File: src/rtl/prbs_pkg.sv
// Shared definitions for the PRBS generator: FSM encoding, default tap masks
// and the Fibonacci LFSR advance function.
package prbs_pkg;

    localparam int MAX_WIDTH = 32;

    typedef enum logic [1:0] {
        IDLE = 2'd0,
        RUN  = 2'd1,
        STEP = 2'd2,
        HOLD = 2'd3
    } prbs_state_t;

    localparam logic [3:0]  TAPS_W4  = 4'h3;
    localparam logic [7:0]  TAPS_W8  = 8'h1D;
    localparam logic [15:0] TAPS_W16 = 16'h002D;
    localparam logic [31:0] TAPS_W32 = 32'h0000_0057;

    // Widths without a listed mask fall back to the 8-bit mask; such builds
    // are expected to override TAPS explicitly.
    function automatic logic [MAX_WIDTH-1:0] default_taps(input int width);
        case (width)
            4:       return {28'd0, TAPS_W4};
            16:      return {16'd0, TAPS_W16};
            32:      return TAPS_W32;
            default: return {24'd0, TAPS_W8};
        endcase
    endfunction

    // Right shift, feedback enters at bit width-1; inputs must be zero-extended.
    function automatic logic [MAX_WIDTH-1:0] lfsr_next(
        input logic [MAX_WIDTH-1:0] state,
        input logic [MAX_WIDTH-1:0] taps,
        input int                   width
    );
        logic [MAX_WIDTH-1:0] nxt;
        logic                 fb;
        fb  = ^(state & taps);
        nxt = state >> 1;
        nxt[width-1] = fb;
        return nxt;
    endfunction

endpackage

File: src/rtl/prbs_edge_det.sv
// Synchronous rising-edge detector used to turn a held step button into a
// single request.
module prbs_edge_det (
    input  logic clk,
    input  logic rst,
    input  logic din,
    output logic rise
);

    logic din_reg;

    always_ff @(posedge clk) begin
        if (rst) begin
            din_reg <= 1'b0;
        end else begin
            din_reg <= din;
        end
    end

    assign rise = din & ~din_reg;

endmodule

File: src/rtl/prbs_gen.sv
// Parametrised Fibonacci LFSR generator with run/step control, valid/ready
// output, lock-up recovery and hex digits. Optional macro: PRBS_PERIOD_CNT_EN.
module prbs_gen
    import prbs_pkg::*;
#(
    parameter int               WIDTH = 8,
    parameter logic [WIDTH-1:0] TAPS  = WIDTH'(default_taps(WIDTH)),
    parameter logic [WIDTH-1:0] SEED  = WIDTH'(1),
    parameter int               NDIG  = WIDTH / 4
) (
    input  logic              clk,
    input  logic              rst,
    input  logic              run,
    input  logic              step,
    input  logic              load,
    input  logic [WIDTH-1:0]  seed_in,
    input  logic              out_ready,
    output logic              out_valid,
    output logic [WIDTH-1:0]  prbs_out,
    output logic [4*NDIG-1:0] hex_out,
    output logic              lockup,
    output logic [1:0]        state_o
`ifdef PRBS_PERIOD_CNT_EN
    ,
    output logic [WIDTH-1:0]  period_o,
    output logic              period_vld
`endif
);

    prbs_state_t      state_reg;
    logic [WIDTH-1:0] lfsr_reg;
    logic [WIDTH-1:0] prbs_reg;
    logic             out_valid_reg;
    logic             lockup_reg;
    logic             step_rise;
    logic             advance;
    logic [WIDTH-1:0] adv_word;

    prbs_edge_det u_step_edge (
        .clk  (clk),
        .rst  (rst),
        .din  (step),
        .rise (step_rise)
    );

    // An all-zero register would never leave zero, so it restarts from SEED.
    always_comb begin
        adv_word = WIDTH'(lfsr_next(MAX_WIDTH'(lfsr_reg), MAX_WIDTH'(TAPS), WIDTH));
        if (lfsr_reg == '0) begin
            adv_word = SEED;
        end
    end

    assign advance = ((state_reg == RUN) || (state_reg == STEP))
                     && (!out_valid_reg || out_ready);

    always_ff @(posedge clk) begin
        if (rst) begin
            state_reg     <= IDLE;
            lfsr_reg      <= SEED;
            prbs_reg      <= SEED;
            out_valid_reg <= 1'b0;
            lockup_reg    <= 1'b0;
        end else if (load) begin
            lfsr_reg      <= seed_in;
            prbs_reg      <= seed_in;
            out_valid_reg <= 1'b1;
            if (seed_in == '0) begin
                lockup_reg <= 1'b1;
            end
            if (state_reg == STEP) begin
                state_reg <= HOLD;
            end
        end else begin
            if (advance) begin
                lfsr_reg      <= adv_word;
                prbs_reg      <= adv_word;
                out_valid_reg <= 1'b1;
            end else if (out_valid_reg && out_ready) begin
                out_valid_reg <= 1'b0;
            end

            case (state_reg)
                IDLE: begin
                    if (run) begin
                        state_reg <= RUN;
                    end else if (step_rise) begin
                        state_reg <= STEP;
                    end
                end
                RUN: begin
                    if (!run) begin
                        state_reg <= IDLE;
                    end
                end
                STEP: begin
                    if (advance) begin
                        state_reg <= HOLD;
                    end
                end
                HOLD: begin
                    if (out_valid_reg && out_ready) begin
                        state_reg <= IDLE;
                    end
                end
                default: state_reg <= IDLE;
            endcase
        end
    end

    assign out_valid = out_valid_reg;
    assign prbs_out  = prbs_reg;
    assign lockup    = lockup_reg;
    assign state_o   = state_reg;

    generate
        for (genvar gi = 0; gi < NDIG; gi++) begin : g_hex
            assign hex_out[4*gi +: 4] = prbs_reg[4*gi +: 4];
        end
    endgenerate

`ifdef PRBS_PERIOD_CNT_EN
    logic [WIDTH-1:0] count_reg;
    logic [WIDTH-1:0] last_seed_reg;

    // Counts advances since the last seed; reports when the seed reappears.
    always_ff @(posedge clk) begin
        if (rst) begin
            count_reg     <= '0;
            last_seed_reg <= SEED;
            period_o      <= '0;
            period_vld    <= 1'b0;
        end else if (load) begin
            count_reg     <= '0;
            last_seed_reg <= seed_in;
            period_vld    <= 1'b0;
        end else if (advance) begin
            if (adv_word == last_seed_reg) begin
                period_o   <= count_reg + 1'b1;
                period_vld <= 1'b1;
                count_reg  <= '0;
            end else begin
                count_reg <= count_reg + 1'b1;
            end
        end
    end
`endif

endmodule

File: config.mk
export PLATFORM = ihp-sg13g2
export DESIGN_NAME = prbs_gen
export DESIGN_NICKNAME = d
export VERILOG_FILES = /design/src/rtl/prbs_pkg.sv /design/src/rtl/prbs_edge_det.sv /design/src/rtl/prbs_gen.sv
export SDC_FILE = /design/constraint.sdc
export NUM_CORES = 1
export LEC_CHECK = 0
export ABC_AREA = 1
export BUFFER_PORTS_ARGS = -buffer_cell sg13g2_buf_2
export CORE_MARGIN = 30
export CORE_UTILIZATION = 28
export CTS_CLUSTER_DIAMETER = 100
export DETAILED_ROUTE_END_ITERATION = 10
export MAX_ROUTING_LAYER = Metal4
export PLACE_DENSITY_LB_ADDON = 0.3
export REMOVE_ABC_BUFFERS = 1
export SLEW_MARGIN = 20
export SYNTH_ARGS = -nofsm -noshare
export SYNTH_HDL_FRONTEND = slang
export SYNTH_SLANG_ARGS = --single-unit
File: constraint.sdc
create_clock -name clk -period 0.9 [get_ports clk]
set_clock_uncertainty 0.05 [all_clocks]
set_input_delay 0.18 -clock clk [delete_from_list [all_inputs] [get_ports clk]]
set_output_delay 0.18 -clock clk [all_outputs]
set_load 0.05 [all_outputs]
Word level (Yosys, flattened, before mapping)
Cells that the tools add are included.
{"block": "totals", "register_bits": 13, "inputBits": 14, "elab_cells": 42}
{"block": "op_classes", "n_reduce_logical": 13, "n_bitwise": 2, "n_mux": 14, "n_eq_ne": 8}
{"cell": "$reduce_xor 32->1", "count": 1}
{"cell": "$mux 8", "count": 3}
{"cell": "$logic_not 8->1", "count": 2}
{"cell": "$mux 2", "count": 7}
{"cell": "$ne 3x3->1 const B", "count": 3}
{"cell": "$pmux 2 s4", "count": 1}
{"cell": "$reduce_and 5->1", "count": 1}
{"cell": "$eq 2x2->1 const B", "count": 2}
{"cell": "$ne 4x4->1 const B", "count": 1}
{"cell": "$mux 1", "count": 3}
{"cell": "$reduce_bool 3->1", "count": 1}
{"cell": "$eq 2x1->1 const B", "count": 1}
{"cell": "$logic_and 1x1->1", "count": 2}
{"cell": "$logic_not 2->1", "count": 1}
{"cell": "$logic_or 1x1->1", "count": 2}
{"cell": "$ne 2x1->1 const B", "count": 1}
{"cell": "$reduce_and 2->1", "count": 1}
{"cell": "$reduce_bool 2->1", "count": 1}
{"cell": "$and 1x1->1", "count": 1}
{"cell": "$logic_not 1->1", "count": 1}
{"cell": "$not 1->1", "count": 1}

Logic depth before layout (Yosys ltp)
{"block": "logic_depth", "depth_word": 6, "mapped_depth": 8}

By module
A second synthesis with hierarchy kept.
{"block": "hier_totals", "hier_cells": 119, "area_unflattened_um2": 1558.6}
{"mod": "prbs_gen", "instances": 1, "cells_per_inst": 114, "area_each_um2": 1469.7}
{"mod": "prbs_edge_det", "instances": 1, "cells_per_inst": 5, "area_each_um2": 88.9}

Worst setup path before layout
No wires, ideal clock.
{"block": "synth_path", "kind": "flip-flop to flip-flop", "from": "register state_reg[0], in the netlist state_o[0]", "to": "register prbs_reg[2], in the netlist hex_out[2]", "period_less_slack_ps": 1072, "slack_ps": -172, "t_arrival_ps": 897, "t_required_ps": 725, "path_stages_with_launch": 8, "path_buffers": 1, "cell_sequence": "dfrbpq_1 > inv_1 > nor2_2 > nand2b_2 > nand2_2 > buf_8 > o21ai_1 > a21oi_1"}
{"block": "synth_via", "elab_chain_cells": 4, "word_cells_on_any_way": 5, "cone_classes": "eq/ne (2); reduce/logical (3)"}
{"item": "start: declaration", "line": "prbs_gen.sv:30", "source": "prbs_state_t state_reg;"}
{"item": "start signal: assignment", "line": "prbs_gen.sv:59", "source": "state_reg <= IDLE;"}
{"item": "start signal: assignment", "line": "prbs_gen.sv:72", "source": "state_reg <= HOLD;"}
{"item": "start signal: assignment", "line": "prbs_gen.sv:86", "source": "state_reg <= RUN;"}
{"item": "$eq 2x1->1 or $eq 2x2->1 (tied branches)", "line": "prbs_gen.sv:54", "source": "assign advance = ((state_reg == RUN) || (state_reg == STEP))"}
{"item": "$logic_or 1x1->1 *", "line": "prbs_gen.sv:54"}
{"item": "$logic_and 1x1->1 *", "line": "prbs_gen.sv:55", "source": "&& (!out_valid_reg || out_ready);"}
{"item": "$reduce_bool 2->1 (no source line) *"}
{"item": "end signal: assignment", "line": "prbs_gen.sv:66", "source": "prbs_reg <= seed_in;"}
{"item": "end signal: assignment", "line": "prbs_gen.sv:77", "source": "prbs_reg <= adv_word;"}
{"item": "end: declaration", "line": "prbs_gen.sv:32", "source": "logic [WIDTH-1:0] prbs_reg;"}
Every way passes the cells marked *; elsewhere a longest branch is shown, timed or not.
A chain may end at the register's enable or synchronous reset.

Worst setup path after layout
Ends and elaborated chain as after synthesis.

==> flow_summary.toml <==
[finish]
final_layout_size_suffix_gt1_share_pct = 34.1
final_cell_area_um2 = 2140
diodes = 0
syn_to_final_growth_pct = 42.5
n_fill_cell = 360
num-nets-final = 197
largest_register_ffs = 8
finalNonFillerCells = 182

[placed_design]
dp_hpwl_um = 3280
numPlacedInstances = 172
gp_congestion = 0.670
placed_area_um2 = 1960
pre_cts_ws_ps = -87.8
io_buffer_count = 33

[flow_run]
drv_cap = 0

[detailed_routing]
drc = 0
drt-wirelength-per-cell_um = 21.6
wl_metal2_um = 2250
ant_nets = 0
routed_via_density = 4.78
vias = 870
initialDrtViolationCount = 29
routed_wl_um = 3930
dr_wl_metal4_um = 32
dr.pass1.iters = 4
wl_metal3_um = 1640

[power]
p_clk_share_pct = 10.3
totalPowerFinal_uw = 2510
p_leak_uw = 0.200
p_per_area_nw_per_um2 = 1170
p_sw_uw = 959
power.share.switching_pct = 38.2
ir_drop_mv = 7.24
intPower_uw = 1550
p_comb_share_pct = 48.7
seq_power_share_pct = 41.0

[global_routing]
grt_max_degree = 9
grt_pass1_wl_um = 5970
grt-ovfl-total = 0
grt_usage_pct = 4.28
grt_antenna_before_repair = 0
grt_pass1_vias = 919

[die]
die-area_um2 = 17800
taps = 0
fp-row-count = 19
initial_utilization_pct = 28.7
die_x_um = 133
num_io_pins = 34
chipHeight_um = 133
core_area_um2 = 5240

[clocking]
cts_tree = "built"
clock_sinks = 13
root_buffer = "buf_4"
clk_latency_ps = 180
clockBufferDepth = 2
clk_pin_slew_ps = 50
htree_levels = 1
cts_made_buffers = 3

[yosys]
avgSynthCellArea_um2 = 13.0
synth_common_cells = "nand2_1 (19), a21oi_1 (15), inv_1 (14)"
ys_seq_elements = 13
yosys_most_used_dff = "dfrbpq_1"
ys_warn_count = 1
yosysTopAreaCell = "dfrbpq_1"
synth.most_common_cell = "nand2_1"
synth_cell_types = 22
synth_area_um2 = 1500
synth-seq-area-share_pct = 42.3
synthDominantCellAreaShare_pct = 42.3
syn_inst = 116
netlist_top_cells_area = "dfrbpq_1 (42%), nand2_1 (9.2%), a21oi_1 (9.0%)"

[sta]
maxClockFrequency_ghz = 1.07
finalSetupViolCount = 9
grt_setup_unrepaired = "yes"
tightestPinTransition_ps = 186
finalCritPeriodShare_pct = 104
fanout_violations = 0
fin_crit_ps = 932
drv_slew = 0
setup-tns-final_ps = -132
hold_viol_final = 0
final.setup.worst_slack_ps = -31.6
timing.slew.headroom_pct = 92.6

[setup_path]
path_buf_inv = 2
crit_path_top_delay_cell = "dfrbpq_2"
cp_max_fo = 5
end_kind = "flip-flop"
path_class = "flip-flop to flip-flop"
path_cells = "inv_2 -> nor2_2 -> nand2b_2 -> nand2_2 -> buf_2 -> o21ai_1 -> a21oi_1"
cp.required_ps = 910
crit_family = "simple AND/OR/NAND/NOR gates"
max_stage_delay_ps = 210
arrival_ps = 940
worstSetupStartpointType = "flip-flop"

[hold_path]
min_path_type = "input port to flip-flop"

[status]
status = "finished, violations left"
violations = "negative setup slack"
routing by layer:
layer | vias to the layer above | part of all wire, % | track usage [%]
Metal5 | - | 0 | -
Metal3 | 12 | 42 | 4.91
Metal1 | 494 | - | -
Metal4 | 0 | 0.81 | 0
Metal2 | 364 | 57 | 7.73
cell families after synthesis:
group                     count (synthesis)  share of synthesized area (%)
and+or+nand+nor                          48                           27.0
AOI/OAI and AO/OA                        25                           15.1
buffers and inverters                    26                           12.2
xor gates and xnor gates                  3                           2.90
other                                     1                          0.483
DFF                                      13                           42.3
metrics by stage:
stage | hold slack (ps) | util (%)
5_1_grt | 102 | 40.9
4_1_cts | 102 | 40.0
3_3_place_gp | 238 | 37.4
3_5_place_dp | 243 | 37.4
2_1_floorplan | 183 | -
6_report | 108 | 40.9
repair_timing:
action,4_1_cts,5_1_grt
gates cloned,0,0
endpoints found under the setup margin,10,13
hold buffers,0,0
resized for setup,13,7
pin swaps,5,1
setup buffers,5,1
power by group through the flow:
stage | Clock [uW] | Sequential [uW] | Combinational [uW]
after floorplan | 0 | 1370 | 354
after global placement | 0 | 1030 | 1080
after CTS | 273 | 1030 | 1170
final | 258 | 1030 | 1220
after global routing | 290 | 1040 | 1320
after detailed placement | 0 | 1030 | 1080
layout by cell type (no fill, tap or decap), drive strengths merged:
master,instances
a21oi,15
buf,63
dfrbpq,13
inv,17
nand2,21
nand2b,2
nand3,5
nand3b,1
nand4,1
nor2,12
nor2b,4
nor3,1
nor4,1
o21ai,10
tiehi,13
xnor2,3
path summary, 6_finish.rpt:
check | from | end | slack (ps) | cells past startpoint
worst max-delay path | state_o[0]$_SDFFE_PP0P_ | hex_out[2]$_SDFFE_PP0P_ | -30 | 7
worst min-delay path | step | u_step_edge.din_reg$_SDFF_PP0_ | 110 | 2
worst max register to register | state_o[0]$_SDFFE_PP0P_ | hex_out[2]$_SDFFE_PP0P_ | -30 | 7
worst min register to register | lockup$_SDFFE_PP0P_ | lockup$_SDFFE_PP0P_ | 250 | 2
worst register-to-register path, delay by kind of cell (launching register included):
family          cells  stage delay, ps
simple gates        3             250
compound gates      2             140
buf+inv             2             160
flops               1             210
layout make-up:
type / instances / area [um2] / area share (%)
tie: 13 / 94.3 / 4.40
timing repair buffer: 60 / 557 / 26.0
clock buffer: 3 / 43.5 / 2.03
inverter: 16 / 96.2 / 4.49
clock inverter: 1 / 5.44 / 0.254
sequential: 13 / 642 / 30.0
multi-input combinational: 76 / 704 / 32.9
Note: power is estimated with default switching activity, not from simulation.
